[src/rtl/instr_sequencer.sv]
`timescale 1ns/1ps
`default_nettype none
// ============================================================================
// Module  : instr_sequencer
// Purpose : Instruction store + program counter feeding a 4-state control unit.
// Rev     : 1.0  initial release
// ============================================================================
module instr_sequencer #(
  parameter int DEPTH = 16,
  parameter int AW    = 4,
  parameter int IW    = 16
) (
  input  logic          clk,
  input  logic          rst,
  input  logic          start,
  input  logic          stop,
  input  logic          step_mode,
  input  logic          step,
  input  logic          loop_en,
  input  logic [AW:0]   prog_len,
  input  logic          prog_we,
  input  logic [AW-1:0] prog_addr,
  input  logic [IW-1:0] prog_data,
  input  logic          done,
  output logic [IW-1:0] instr,
  output logic          run,
  output logic [AW-1:0] pc,
  output logic          busy,
  output logic          halted,
  output logic [15:0]   icount
);

  typedef enum logic [1:0] {
    IDLE  = 2'd0,
    RUN   = 2'd1,
    PAUSE = 2'd2,
    HALT  = 2'd3
  } state_t;

  localparam logic [AW:0] C_DEPTH = (AW+1)'(DEPTH);

  state_t        state;
  logic          stop_pend;
  logic [IW-1:0] mem [DEPTH];

  logic [AW:0]   eff_len;
  logic          is_last;
  logic          retire;
  logic [AW-1:0] pc_next;
  logic          store_open;

  // Program length is used live so the host may shorten a looping program.
  assign eff_len    = (prog_len > C_DEPTH) ? C_DEPTH : prog_len;
  assign is_last    = ({1'b0, pc} == (eff_len - 1'b1));
  assign retire     = (state == RUN) && done;
  assign pc_next    = is_last ? '0 : pc + 1'b1;
  assign store_open = (state == IDLE) || (state == HALT);

  assign instr  = mem[pc];
  assign run    = (state == RUN);
  assign busy   = (state == RUN) || (state == PAUSE);
  assign halted = (state == HALT);

  always_ff @(posedge clk or posedge rst) begin
    if (rst) begin
      for (int i = 0; i < DEPTH; i++) mem[i] <= '0;
    end else if (prog_we && store_open) begin
      mem[prog_addr] <= prog_data;
    end
  end

  always_ff @(posedge clk or posedge rst) begin
    if (rst) begin
      state     <= IDLE;
      pc        <= '0;
      icount    <= '0;
      stop_pend <= 1'b0;
    end else begin
      case (state)
        IDLE, HALT: begin
          if (start && (eff_len != '0)) begin
            state     <= RUN;
            pc        <= '0;
            stop_pend <= 1'b0;
          end
        end
        RUN: begin
          if (stop) stop_pend <= 1'b1;
          // A stop request only takes effect at the instruction boundary.
          if (retire) begin
            stop_pend <= 1'b0;
            if (icount != 16'hFFFF) icount <= icount + 16'd1;
            if (stop_pend || stop) begin
              state <= IDLE;
              pc    <= pc_next;
            end else if (is_last && !loop_en) begin
              state <= HALT;
            end else begin
              pc    <= pc_next;
              state <= step_mode ? PAUSE : RUN;
            end
          end
        end
        PAUSE: begin
          if (stop)      state <= IDLE;
          else if (step) state <= RUN;
        end
        default: state <= IDLE;
      endcase
    end
  end

endmodule
`default_nettype wire

[config.mk]
export PLATFORM = ihp-sg13g2
export DESIGN_NAME = instr_sequencer
export DESIGN_NICKNAME = d
export VERILOG_FILES = /design/src/rtl/instr_sequencer.sv
export SDC_FILE = /design/constraint.sdc
export NUM_CORES = 1
export LEC_CHECK = 0
export BUFFER_PORTS_ARGS = -buffer_cell sg13g2_buf_4
export CAP_MARGIN = 20
export CORE_MARGIN = 35
export CORE_UTILIZATION = 39
export DETAILED_ROUTE_END_ITERATION = 6
export GPL_ROUTABILITY_DRIVEN = 0
export RECOVER_POWER = 25
export SYNTH_ARGS = -nofsm -noshare
export SYNTH_HDL_FRONTEND = slang
export SYNTH_SLANG_ARGS = --single-unit
[constraint.sdc]
create_clock -name clk -period 7.3 [get_ports clk]
set_input_delay 0.73 -clock clk [delete_from_list [all_inputs] [get_ports clk]]
set_output_delay 0.73 -clock clk [all_outputs]
set_load 0.1 [all_outputs]
[ihp-sg13g2_excerpts/config.mk]
# From ihp-sg13g2/config.mk (excerpt)
# A value set with ?= is a default, which the design's own settings replace.
export DONT_USE_CELLS += \
sg13g2_lgcp_1 \
sg13g2_sighold \
sg13g2_slgcp_1 \
sg13g2_dfrbp_2
export IO_PLACER_V ?= Metal2
export IO_PLACER_H ?= Metal3
export MIN_ROUTING_LAYER    ?= Metal2
export MAX_ROUTING_LAYER    ?= Metal5
[ihp-sg13g2_excerpts/tech.lef]
# From ihp-sg13g2/lef/sg13g2_tech.lef (excerpt)
LAYER Metal1
  TYPE ROUTING ;
  DIRECTION HORIZONTAL ;
  PITCH 0.42 ;
  WIDTH 0.16 ;
END Metal1
LAYER Metal2
  TYPE ROUTING ;
  DIRECTION VERTICAL ;
  PITCH 0.48 ;
  WIDTH 0.20 ;
END Metal2
LAYER Metal3
  TYPE ROUTING ;
  DIRECTION HORIZONTAL ;
  PITCH 0.42 ;
  WIDTH 0.20 ;
END Metal3
LAYER Metal4
  TYPE ROUTING ;
  DIRECTION VERTICAL ;
  PITCH 0.48 ;
  WIDTH 0.20 ;
END Metal4
LAYER Metal5
  TYPE ROUTING ;
  DIRECTION HORIZONTAL ;
  PITCH 0.42 ;
  WIDTH 0.20 ;
END Metal5
# From ihp-sg13g2/lef/sg13g2_stdcell.lef (excerpt)
SITE CoreSite
  CLASS CORE ;
  SIZE 0.48 BY 3.78 ;
END CoreSite
[ihp-sg13g2_excerpts/setRC.tcl]
# From ihp-sg13g2/setRC.tcl (excerpt)
# Resistance in kohm and capacitance in pF, per um of wire. Final timing uses extracted values instead.
set_layer_rc -layer Metal2 -resistance 2.53519E-03 -capacitance 1.69121E-04
set_layer_rc -layer Metal3 -resistance 1.54329E-03 -capacitance 1.82832E-04
set_layer_rc -layer Metal4 -resistance 6.31424E-04 -capacitance 1.66454E-04
set_layer_rc -layer Metal5 -resistance 6.84051E-04 -capacitance 8.57431E-05
set_wire_rc -signal -resistance 2.07259E-03 -capacitance 1.73072E-04
set_wire_rc -clock -resistance 2.48603E-03 -capacitance 1.44812E-04
[ihp-sg13g2_excerpts/cells.lib]
/* An excerpt, not the whole library; the values are those that the flow read. Cells: for some kinds
   of gate, the type with the most total area after synthesis (run 1). It also covers part of the
   worst setup path after synthesis (run 1). Some of that path's arcs have their delay table, in
   full. Everything else is left out. */
/* ihp-sg13g2/lib/sg13g2_stdcell_typ_1p20V_25C.lib */
library (sg13g2_stdcell_typ_1p20V_25C) {
  delay_model : table_lookup;
  capacitive_load_unit (1,pf);
  leakage_power_unit : "1pW";
  time_unit : "1ns";
  voltage_unit : "1V";
  input_threshold_pct_fall : 50;
  input_threshold_pct_rise : 50;
  nom_temperature : 25;
  nom_voltage : 1.2;
  output_threshold_pct_fall : 50;
  output_threshold_pct_rise : 50;
  slew_lower_threshold_pct_fall : 20;
  slew_lower_threshold_pct_rise : 20;
  slew_upper_threshold_pct_fall : 80;
  slew_upper_threshold_pct_rise : 80;
  operating_conditions (sg13g2_stdcell_typ_1p20V_25C) {
    process : 1;
    temperature : 25;
    voltage : 1.2;
  }
  lu_table_template (TIMING_DELAY_7x7ds1) {
    variable_1 : input_net_transition;
    variable_2 : total_output_net_capacitance;
  }
  cell (sg13g2_a21oi_1) {
    area : 9.072;
    pin (Y) {
      direction : "output";
      function : "!((A1*A2)+B1)";
      max_capacitance : 0.3;
      timing () {
        related_pin : "A2";
        timing_sense : negative_unate;
        timing_type : combinational;
        cell_fall (TIMING_DELAY_7x7ds1) {
          index_1 ("0.0186, 0.0966, 0.174, 0.3294, 0.6408, 1.263, 2.5074");
          index_2 ("0.001, 0.0234, 0.039, 0.0648, 0.108, 0.18, 0.3");
          values ( \
            "0.0437264, 0.138243, 0.202253, 0.307777, 0.484323, 0.777835, 1.26719", \
            "0.0725252, 0.175583, 0.240124, 0.345771, 0.522307, 0.816419, 1.30523", \
            "0.0914559, 0.207923, 0.275062, 0.381905, 0.558629, 0.85247, 1.34211", \
            "0.117786, 0.261257, 0.336195, 0.449849, 0.629933, 0.924408, 1.41415", \
            "0.153592, 0.344823, 0.436272, 0.566693, 0.762833, 1.06775, 1.55973", \
            "0.200996, 0.46861, 0.587389, 0.752247, 0.983912, 1.32493, 1.84301", \
            "0.265774, 0.637842, 0.805929, 1.027, 1.32473, 1.73945, 2.33171" \
          );
        }
      }
    }
    pin (A1) {
      direction : "input";
      capacitance : 0.00301392;
      rise_capacitance : 0.00298592;
      fall_capacitance : 0.00304192;
    }
    pin (A2) {
      direction : "input";
      capacitance : 0.00304949;
      rise_capacitance : 0.00309582;
      fall_capacitance : 0.00300316;
    }
    pin (B1) {
      direction : "input";
      capacitance : 0.00287829;
      rise_capacitance : 0.0029488;
      fall_capacitance : 0.00280779;
    }
  }
  cell (sg13g2_buf_16) {
    area : 45.36;
    cell_leakage_power : 1385.39;
    pin (X) {
      direction : "output";
      function : "A";
      max_capacitance : 4.8;
    }
    pin (A) {
      direction : "input";
      capacitance : 0.0170499;
      rise_capacitance : 0.0173358;
      fall_capacitance : 0.016764;
    }
  }
  cell (sg13g2_dfrbpq_1) {
    area : 48.9888;
    cell_leakage_power : 510.516;
    pin (Q) {
      direction : "output";
      function : "IQ";
      max_capacitance : 0.3;
    }
    pin (CLK) {
      direction : "input";
      capacitance : 0.00276968;
      rise_capacitance : 0.00296935;
      fall_capacitance : 0.00253673;
    }
    pin (D) {
      direction : "input";
      capacitance : 0.00141962;
      rise_capacitance : 0.00140953;
      fall_capacitance : 0.00142972;
    }
    pin (RESET_B) {
      direction : "input";
      capacitance : 0.00508666;
      rise_capacitance : 0.00509659;
      fall_capacitance : 0.00507838;
    }
    ff (IQ,IQN) {
      clear : "RESET_B'";
      clocked_on : "CLK";
      next_state : "D";
    }
  }
  cell (sg13g2_mux2_1) {
    area : 18.144;
    cell_leakage_power : 246.339;
    pin (X) {
      direction : "output";
      function : "(!S*A0)+(S*A1)";
      max_capacitance : 0.3;
    }
    pin (A0) {
      direction : "input";
      capacitance : 0.00278055;
      rise_capacitance : 0.00282301;
      fall_capacitance : 0.00273808;
    }
    pin (A1) {
      direction : "input";
      capacitance : 0.00288461;
      rise_capacitance : 0.0029269;
      fall_capacitance : 0.00284232;
    }
    pin (S) {
      direction : "input";
      capacitance : 0.00505031;
      rise_capacitance : 0.00509659;
      fall_capacitance : 0.00500403;
    }
  }
  cell (sg13g2_nor2_1) {
    area : 7.2576;
    cell_leakage_power : 82.9235;
    pin (Y) {
      direction : "output";
      function : "!(A+B)";
      max_capacitance : 0.3;
    }
    pin (A) {
      direction : "input";
      capacitance : 0.00304068;
      rise_capacitance : 0.00301218;
      fall_capacitance : 0.00306918;
    }
    pin (B) {
      direction : "input";
      capacitance : 0.00291906;
      rise_capacitance : 0.00299277;
      fall_capacitance : 0.00284534;
    }
  }
  cell (sg13g2_o21ai_1) {
    area : 9.072;
    cell_leakage_power : 126.64;
    pin (Y) {
      direction : "output";
      function : "!((A1+A2)*B1)";
      max_capacitance : 0.3;
      timing () {
        related_pin : "A2";
        timing_sense : negative_unate;
        timing_type : combinational;
        cell_rise (TIMING_DELAY_7x7ds1) {
          index_1 ("0.0186, 0.0966, 0.174, 0.3294, 0.6408, 1.263, 2.5074");
          index_2 ("0.001, 0.0234, 0.039, 0.0648, 0.108, 0.18, 0.3");
          values ( \
            "0.0584838, 0.216364, 0.323736, 0.501108, 0.797254, 1.29094, 2.11355", \
            "0.0878974, 0.251992, 0.359716, 0.537206, 0.834034, 1.32767, 2.1505", \
            "0.108542, 0.286795, 0.394957, 0.572486, 0.869307, 1.3633, 2.186", \
            "0.138326, 0.351492, 0.466028, 0.646014, 0.942668, 1.43697, 2.25916", \
            "0.182284, 0.454787, 0.590403, 0.787454, 1.09313, 1.58775, 2.4096", \
            "0.246029, 0.602823, 0.773941, 1.01491, 1.36082, 1.8818, 2.7062", \
            "0.341258, 0.812032, 1.03885, 1.34698, 1.78162, 2.39048, 3.28783" \
          );
        }
      }
    }
    pin (A1) {
      direction : "input";
      capacitance : 0.00337155;
      rise_capacitance : 0.00346418;
      fall_capacitance : 0.00327892;
    }
    pin (A2) {
      direction : "input";
      capacitance : 0.0033406;
      rise_capacitance : 0.00352754;
      fall_capacitance : 0.00315366;
    }
    pin (B1) {
      direction : "input";
      capacitance : 0.00320963;
      rise_capacitance : 0.00329962;
      fall_capacitance : 0.00311964;
    }
  }
}
---- Word-level counts from Yosys, hierarchy flattened ----
Index checks and enable logic that the tools add are counted.
storage, ports and cells
  latch bits .............................. 0
  bits in writable memories ............... 0
  bits in read-only memories .............. 0
  bits in registers ....................... 279
  output and inout bits ................... 39
  input port bits ......................... 34
  logic and storage cells ................. 81
  memories kept ........................... 0
cells by class
  bitwise gates (word level) .............. 2
  equality and inequality tests ........... 10
  shifts and indexed selects .............. 0
  magnitude comparators ................... 4
  reduce and logical (&&, ||, !) cells .... 17
  mux-type cells .......................... 25
  multipliers ............................. 0
  div/mod/pow operators ................... 0
  $add $sub $neg .......................... 3
operators by type and width
  operator                                                                      count
  256-bit bitwise mux                                                           1
  16-bit binary-select mux with 4-bit select                                    1
  16-bit demux with 4-bit select                                                1
  16-bit two-way mux                                                            3
  4-bit two-way mux                                                             5
  16-bit by 1-bit adder with 16-bit output, second input constant               1
  16-bit != test, second input constant                                         1
  2-bit two-way mux                                                             7
  5-bit greater-or-equal comparator, second input constant                      2
  4-bit inverter with 5-bit output                                              2
  3-bit AND reduction                                                           3
  4-bit one-hot mux with 2 select lines                                         1
  3-bit != test, second input constant                                          2
  2-bit one-hot mux with 3 select lines                                         1
  4-bit by 5-bit equality test with 1-bit output                                1
  5-bit > comparator, second input constant                                     1
  1-bit logical AND                                                             5
  5-bit by 1-bit less-than comparator with 1-bit output, second input constant  1
  5-bit two-way mux                                                             1
  5-bit nonzero test                                                            1
  5-bit by 1-bit subtractor with 5-bit output, second input constant            1
  4-bit by 1-bit adder with 4-bit output, second input constant                 1
  2-bit equality test, second input constant                                    2
  4-bit AND reduction                                                           1
  other kinds (11)                                                              15

---- Depth between registers and ports, before layout ----
Gate-level depths: netlist (run 1).
  word-level depth ........................ 9
  depth in mapped cells ................... 10
  mapped depth without buffers ............ 7

---- Worst setup path before layout (run 1) ----
No wires, ideal clock.
  path kind ............................... flip-flop to output port
  start point ............................. register pc[0]
  end point ............................... output instr[10]
  cell stages (with the launch flop) ...... 6
  setup slack ............................. 4.548 ns
  data required time ...................... 6.570 ns
  arrival time ............................ 2.022 ns
  cells stage by stage .................... dfrbpq_1 buf_2 buf_1 mux4_1 a21oi_1 o21ai_1
between the ends
  longest elaborated chain between the ends .. 4
RTL lines
  element                                                 line  RTL
  start: declaration                                      27    output logic [AW-1:0] pc,
  start signal: assignment                                95    pc <= pc_next;
  start signal: assignment                                99    pc <= pc_next;
  4-bit inverter with 5-bit output (not written as such)  59    assign instr = mem[pc];
  16-bit binary-select mux with 4-bit select              59
  16-bit two-way mux (not written as such) (2 in a row)   59
  end: declaration                                        25    output logic [IW-1:0] instr,
Every way passes these cells. The select of a mux whose other input is x is not followed.

---- Worst setup path in the final report (run 1) ----
  start point ............................. register pc[0]
  end point ............................... output instr[1]
The elaborated chain is that of the path after synthesis.

---- Cells and area after synthesis (run 1), for the excerpt's cell types ----
instances and area
  cell              count  total area (µm²)
  dfrbpq_1          279    13,667.9
  mux2_1            252    4,572.3
  buf_16            12     544.3
  o21ai_1           24     217.7
  nor2_1            24     174.2
  a21oi_1           16     145.2
  other types (29)  305    5,238.0
  all cells         912    24,559.5

---- Worst setup path after synthesis (run 1), arc by arc ----
No wires, ideal clock.
start of the path
  path kind ............................... flip-flop to output port
  launch clock arrival .................... 0.0000 ns
arcs
  cell      arc       edges         slew at the input (ns)  output load (pF)  cell delay (ns)  arrival at the output (ns)
  dfrbpq_1  CLK to Q  rise to rise  0.0000                  0.1027            0.4325           0.4325
  buf_2     A to X    rise to rise  0.4209                  0.0207            0.2012           0.6337
  buf_1     A to X    rise to rise  0.0661                  0.0888            0.3182           0.9519
  mux4_1    S0 to X   rise to rise  0.3676                  0.0031            0.2469           1.1988
  a21oi_1   A2 to Y   rise to fall  0.0437                  0.0032            0.0624           1.2612
  o21ai_1   A2 to Y   fall to rise  0.0587                  0.1000            0.7612           2.0224
at the end point
  arrival time ............................ 2.0224 ns
  data required time ...................... 6.5700 ns
  setup slack ............................. 4.5476 ns

==> flow_summary_export.csv, run 1 <==
group,metric,value,unit
grt,grt_antenna_before_repair,0,
critical_path,crit_chain,"buf_1 > buf_1 > buf_1 > buf_1 > mux4_1 > mux4_1 > buf_4",
clock_tree,insertion_delay,0.31,ns
critical_path,crit_start,"pc[0]$_DFFE_PP0P_",
synthesis,synth-seq-cells,279,
sta,hold_violations,0,
sta,period_minus_slack,3.237,ns
critical_path,critPathTopFamily,"buffers and inverters",
critical_path,cp_max_fo,7,
critical_path,crit_arrival,2.51,ns
clock_tree,clkSinkCount,279,
layout,final_core_util,43.89,%
critical_path,critical-path-max-stage-delay,0.36,ns
clock_tree,cts_tree,"done",
grt,grt_pass1_wl,67200,um
die,dieWidth,320.9,um
critical_path,crit_type,"reg2out",
clock_tree,cts_hold_buf,0,
clock_tree,path_clk_slew,0.03,ns
die,fp.coreArea,61560,sq um
grt,grt_start_max_net_pins,9,
sta,tightest_slew,0.5711,ns
clock_tree,cts-root-buf,"buf_8",
critical_path,worst_path_most_repeated_cell,"buf_1",
synthesis,ys_warn_count,1,
synthesis,ys_seq_area_share,55.65,%
drt,drcViolationCount,0,
layout,fillers,3407,
place,hpwl,32800,um
layout,nets,1106,
critical_path,critical_path_required,6.57,ns
grt,grt_pass1_vias,8538,
layout,final_cell_mix,"dfrbpq_1 (279), mux2_1 (252), buf_1 (159)",
synthesis,synth_area,24560,sq um
synthesis,netlist_instances,912,
clock_tree,cts_setup_buffers,0,
drt,vias_per_cell,7.123,
layout,n_antenna_cell,0,
worst_hold_path,hold_path_class,"reg2reg",
place,post-place-cells,1026,
die,dieArea,103000,sq um
sta,finalCritPeriodShare,44.35,%
critical_path,rr_startpoint,"state[0]$_DFFE_PP0P_",
sta,finClkSkew,0.006501,ns
critical_path,path_buf_inv,5,
drt,dr.pass1.iters,4,
critical_path,start_kind,"flip-flop",
worst_hold_path,hp-start,"icount[9]$_DFFE_PP0P_",
sta,setup_viol,0,
grt,overflow,0,
power_and_ir_drop,peakVddDrop,0.002250,V
die,num_rows,65,
critical_path,path_depth,7,
synthesis,synth_cell_type_count,35,
sta,drv_fanout,0,
place,io_buffers,72,
drt,wl_per_cell,42.09,um
sta,final_max_slew_viol_count,0,
die,start_util,39.89,%
clock_tree,cts_resized,0,
worst_hold_path,hold_depth,1,
critical_path,r2r_cells,8,
flow_run,cap_violations,0,
sta,relSlewSlack,77.22,%
die,die_h,320.9,um
layout,fin_cells,1076,
outcome,status,"finished clean",
clock_tree,htree_levels,3,
critical_path,cp-end-kind,"output pin",
die,io-pin-count,73,
layout,syn2layout_area_growth,10.03,%
sta,fmax,0.3089,GHz
layout,final_layout_size_suffix_gt1_share,11.71,%
grt,grt_use_total,5.687,%
drt,route.antenna.remaining_nets,0,
critical_path,slowest_stage,"buf_1",
power_and_ir_drop,leakagePower,2366,nW
drt,drt_wl_total,45280,um
layout,final_common_cell,"dfrbpq_1",
power_and_ir_drop,powerDensity,247.6,nW/um^2
drt,via_count,7664,
synthesis,avgSynthCellArea,26.93,sq um
drt,drt_iter0_drc,314,
synthesis,ys.flop_type,"dfrbpq_1",
synthesis,synth_nets,946,
clock_tree,cts_max_path_buffers,3,
sta,fin_setup_tns,0,ns
sta,rsz0062_at_grt,"no",
clock_tree,numCtsBuffers,44,
die,nWellTaps,0,
==> kinds of logic after synthesis <==
| family | after synthesis | synth area share [%] |
|---|---|---|
| buf+inv | 118 | 6.538 |
| flops | 279 | 55.65 |
| compound gates | 47 | 1.809 |
| simple gates | 115 | 4.292 |
| xor+xnor | 13 | 0.7683 |
| mux | 340 | 30.94 |
==> sequential cells by signal, summed over array words and instances, names as in the netlist <==
name / cells
pc: 4
state: 2
icount: 16
mem: 256
stop_pend: 1
==> final cells by class <==
cell class / instances / area, sq um / share of cell area [%]
repair buffers: 215 / 1967 / 7.279
clock buffers: 49 / 2027 / 7.500
multi-input cells: 515 / 9261 / 34.27
clock inverters: 1 / 5.443 / 0.02014
inverters: 17 / 94.35 / 0.3492
flip-flops and latches: 279 / 13670 / 50.58
==> path summary, 6_finish.rpt <==
check | end | slack, ns
worst max-delay path | instr[1] | 4.06
worst min-delay path | icount[9]$_DFFE_PP0P_ | 0.29
worst max register to register | mem[146]$_DFFE_PP0P_ | 5.12
worst min register to register | icount[9]$_DFFE_PP0P_ | 0.29
max in group asynchronous | pc[1]$_DFFE_PP0P_ | 4.78
min in group asynchronous | mem[242]$_DFFE_PP0P_ | 0.79
==> report_power, final <==
part           switching, mW  total (mW)  internal, mW
Sequential             0.268        3.38          3.11
Clock                  0.457        1.34         0.884
Combinational          0.964        1.97          1.00
==> routing by layer <==
layer | track usage (%) | vias up | routed length, um
Metal1 | - | 3924 | -
Metal2 | 12.47 | 3692 | 22120
Metal3 | 10.42 | 44 | 22900
Metal4 | 0 | 4 | 252
Metal5 | 0 | - | 12
==> metrics by stage <==
stage	worst slack (ns)	cell area [sq um]	hold slack, ns	power [mW]
4_1_cts	4.022	27170	0.2979	6.732
2_1_floorplan	1.653	24560	0.2978	4.947
5_1_grt	3.883	27020	0.3054	6.921
3_3_place_gp	4.418	25130	0.2819	5.366
3_5_place_dp	4.383	25130	0.2868	5.383
6_report	4.063	27020	0.2893	6.691
==> Yosys cell counts (2+ instances only) <==
library cell	instances	share of area, %
or2_1	4	0.15
nand2b_1	7	0.26
mux2_1	252	19
mux2_2	18	1.5
mux4_1	70	11
o21ai_1	24	0.89
nand3b_1	6	0.31
buf_4	7	0.41
nor2_1	24	0.71
xor2_1	3	0.18
and2_1	11	0.41
buf_8	15	1.4
inv_2	2	0.059
dfrbpq_1	279	56
nor2b_1	4	0.15
a21oi_1	16	0.59
nor3_1	4	0.15
nor3_2	5	0.33
nand3_1	14	0.52
inv_1	15	0.33
nand4_1	6	0.27
a22oi_1	5	0.22
xnor2_1	10	0.59
or3_1	2	0.10
buf_1	54	1.6
buf_16	12	2.2
buf_2	13	0.48
nand2_1	23	0.68
Power figures use the tool's default switching activity.
==> inputs of run 2 (changes only) <==
==> constraint.sdc (replaced) <==
create_clock -name clk -period 3.09 [get_ports clk]
set_input_delay 0.309 -clock clk [delete_from_list [all_inputs] [get_ports clk]]
set_output_delay 0.309 -clock clk [all_outputs]
set_load 0.1 [all_outputs]
==> run 2 against run 1 <==
Utilization grew 0.24 points; worst hold slack got worse by 0.085 ns; critical path depth decreased by 1; sequential share of layout area fell by 0.27 points; critical endpoint is now instr[0]; largest cell class unchanged.
==> flow_summary_export.csv, run 2 (synthesized netlist as in run 1, its figures left out) <==
group,metric,value,unit
outcome,status,"finished clean",
sta,relSlewSlack,75.84,%
clock_tree,cts_setup_buffers,0,
sta,finClkSkew,0.004676,ns
drt,dr_wl_metal3,23570,um
sta,hold_violations,0,
drt,dr_wl_metal4,651,um
place,hpwl,33430,um
layout,syn2layout_area_growth,10.62,%
sta,final_max_slew_viol_count,0,
critical_path,cp-end-kind,"output pin",
clock_tree,htree_levels,3,
clock_tree,cts_resized,0,
clock_tree,numCtsBuffers,44,
sta,tightest_slew,0.6058,ns
drt,drcViolationCount,0,
critical_path,crit_arrival,2.02,ns
grt,grt_pass1_wl,67240,um
die,nWellTaps,0,
layout,regMostFlops,"mem",
power_and_ir_drop,peakVddDrop,0.006928,V
layout,n_antenna_cell,0,
clock_tree,cts-root-buf,"buf_8",
critical_path,cp_max_fo,8,
drt,vias_per_cell,7.126,
die,dieWidth,320.9,um
sta,fmax,0.4298,GHz
drt,highest-signal-layer,"Metal4",
place,dp_slack,0.9875,ns
clock_tree,clkSinkCount,279,
power_and_ir_drop,p_total,15.84,mW
critical_path,start_kind,"flip-flop",
drt,via_count,7646,
sta,period_minus_slack,2.327,ns
die,fp.coreArea,61560,sq um
grt,grt_start_max_net_pins,9,
layout,fillers,3352,
die,dieArea,103000,sq um
critical_path,critical_path_required,2.78,ns
drt,drt_iter0_drc,216,
sta,setup_viol,0,
layout,final_cell_mix,"dfrbpq_1 (279), mux2_1 (252), buf_1 (130)",
sta,finalCritPeriodShare,75.30,%
layout,final_common_cell,"dfrbpq_1",
clock_tree,path_clk_slew,0.02,ns
drt,wl_per_cell,42.55,um
drt,route.antenna.remaining_nets,0,
layout,largest_reg_flops,256,
layout,final_layout_size_suffix_gt1_share,14.63,%
worst_hold_path,hold_path_class,"in2reg",
layout,reg_top3,"mem x256, icount x16, pc x4",
clock_tree,cts_tree,"done",
sta,setup_slack,0.7631,ns
critical_path,crit_type,"reg2out",
place,io_buffers,72,
clock_tree,cts_max_path_buffers,3,
grt,grt_antenna_before_repair,0,
drt,dr.pass1.iters,4,
drt,metal2Wirelength,21430,um
power_and_ir_drop,powerDensity,583.0,nW/um^2
clock_tree,insertion_delay,0.31,ns
sta,drv_fanout,0,
die,io-pin-count,73,
grt,grt_use_total,5.720,%
power_and_ir_drop,leakagePower,2372,nW
layout,nets,1103,
flow_run,cap_violations,0,
die,start_util,39.89,%
die,num_rows,65,
grt,overflow,0,
drt,drt_wl_total,45650,um
grt,grt_pass1_vias,8504,
die,die_h,320.9,um
sta,rsz0062_at_grt,"no",
clock_tree,cts_hold_buf,0,
sta,fin_setup_tns,0,ns
[run 2: cell types whose count changed in the layout (fill, tap and decap cells not counted), sizes merged]
cell | previous run | this run
buf | 263 | 260
[run 2: worst paths after layout]
path                                            start                    end  slack [ns]  cells past startpoint
worst max-delay path                pc[1]$_DFFE_PP0P_               instr[0]        0.76                      6
worst min-delay path                     prog_data[4]   mem[212]$_DFFE_PP0P_        0.20                      2
worst max register to register   state[0]$_DFFE_PP0P_   mem[172]$_DFFE_PP0P_        1.03                      7
worst min register to register  icount[3]$_DFFE_PP0P_  icount[3]$_DFFE_PP0P_        0.29                      1
max in group asynchronous                         rst   mem[108]$_DFFE_PP0P_        1.62                      6
min in group asynchronous                         rst   mem[208]$_DFFE_PP0P_        0.47                      2
[run 2: per-stage QoR]
| step | hold slack (ns) | area [sq um] | utilization (%) | std cells |
|---|---|---|---|---|
| 2_1_floorplan | 0.2978 | 24560 | - | 912 |
| 3_3_place_gp | 0.2838 | 25140 | 40.83 | 1023 |
| 3_5_place_dp | 0.2867 | 25140 | 40.83 | 1023 |
| 4_1_cts | 0.1720 | 27170 | 44.13 | 1073 |
| 5_1_grt | 0.1663 | 27170 | 44.13 | 1073 |
| 6_report | 0.2048 | 27170 | 44.13 | 1073 |
[run 2: area by class of cell]
class	instances	area (sq um)	share of cell area, %
Clock inverter	1	5.443	0.02004
Clock buffer	49	2027	7.460
Inverter	17	96.16	0.3540
Timing Repair Buffer	212	2085	7.674
Multi-Input combinational cell	515	9286	34.18
Sequential cell	279	13670	50.31
[run 2: worst max-delay path: stages, from the launching register on]
cell      delay, ns
dfrbpq_1       0.30
buf_1          0.30
buf_1          0.26
buf_1          0.26
mux4_1         0.19
mux4_1         0.23
buf_4          0.16
[run 2: where the power goes]
| group | switching (mW) | internal [mW] |
|---|---|---|
| Clock | 1.07 | 2.09 |
| Combinational | 2.29 | 2.41 |
| Sequential | 0.638 | 7.35 |
[run 2: layer usage]
metal   up-vias  track usage, %
Metal5        -               0
Metal1     3907               -
Metal3       54           10.86
Metal4        0         0.09804
Metal2     3685           11.97
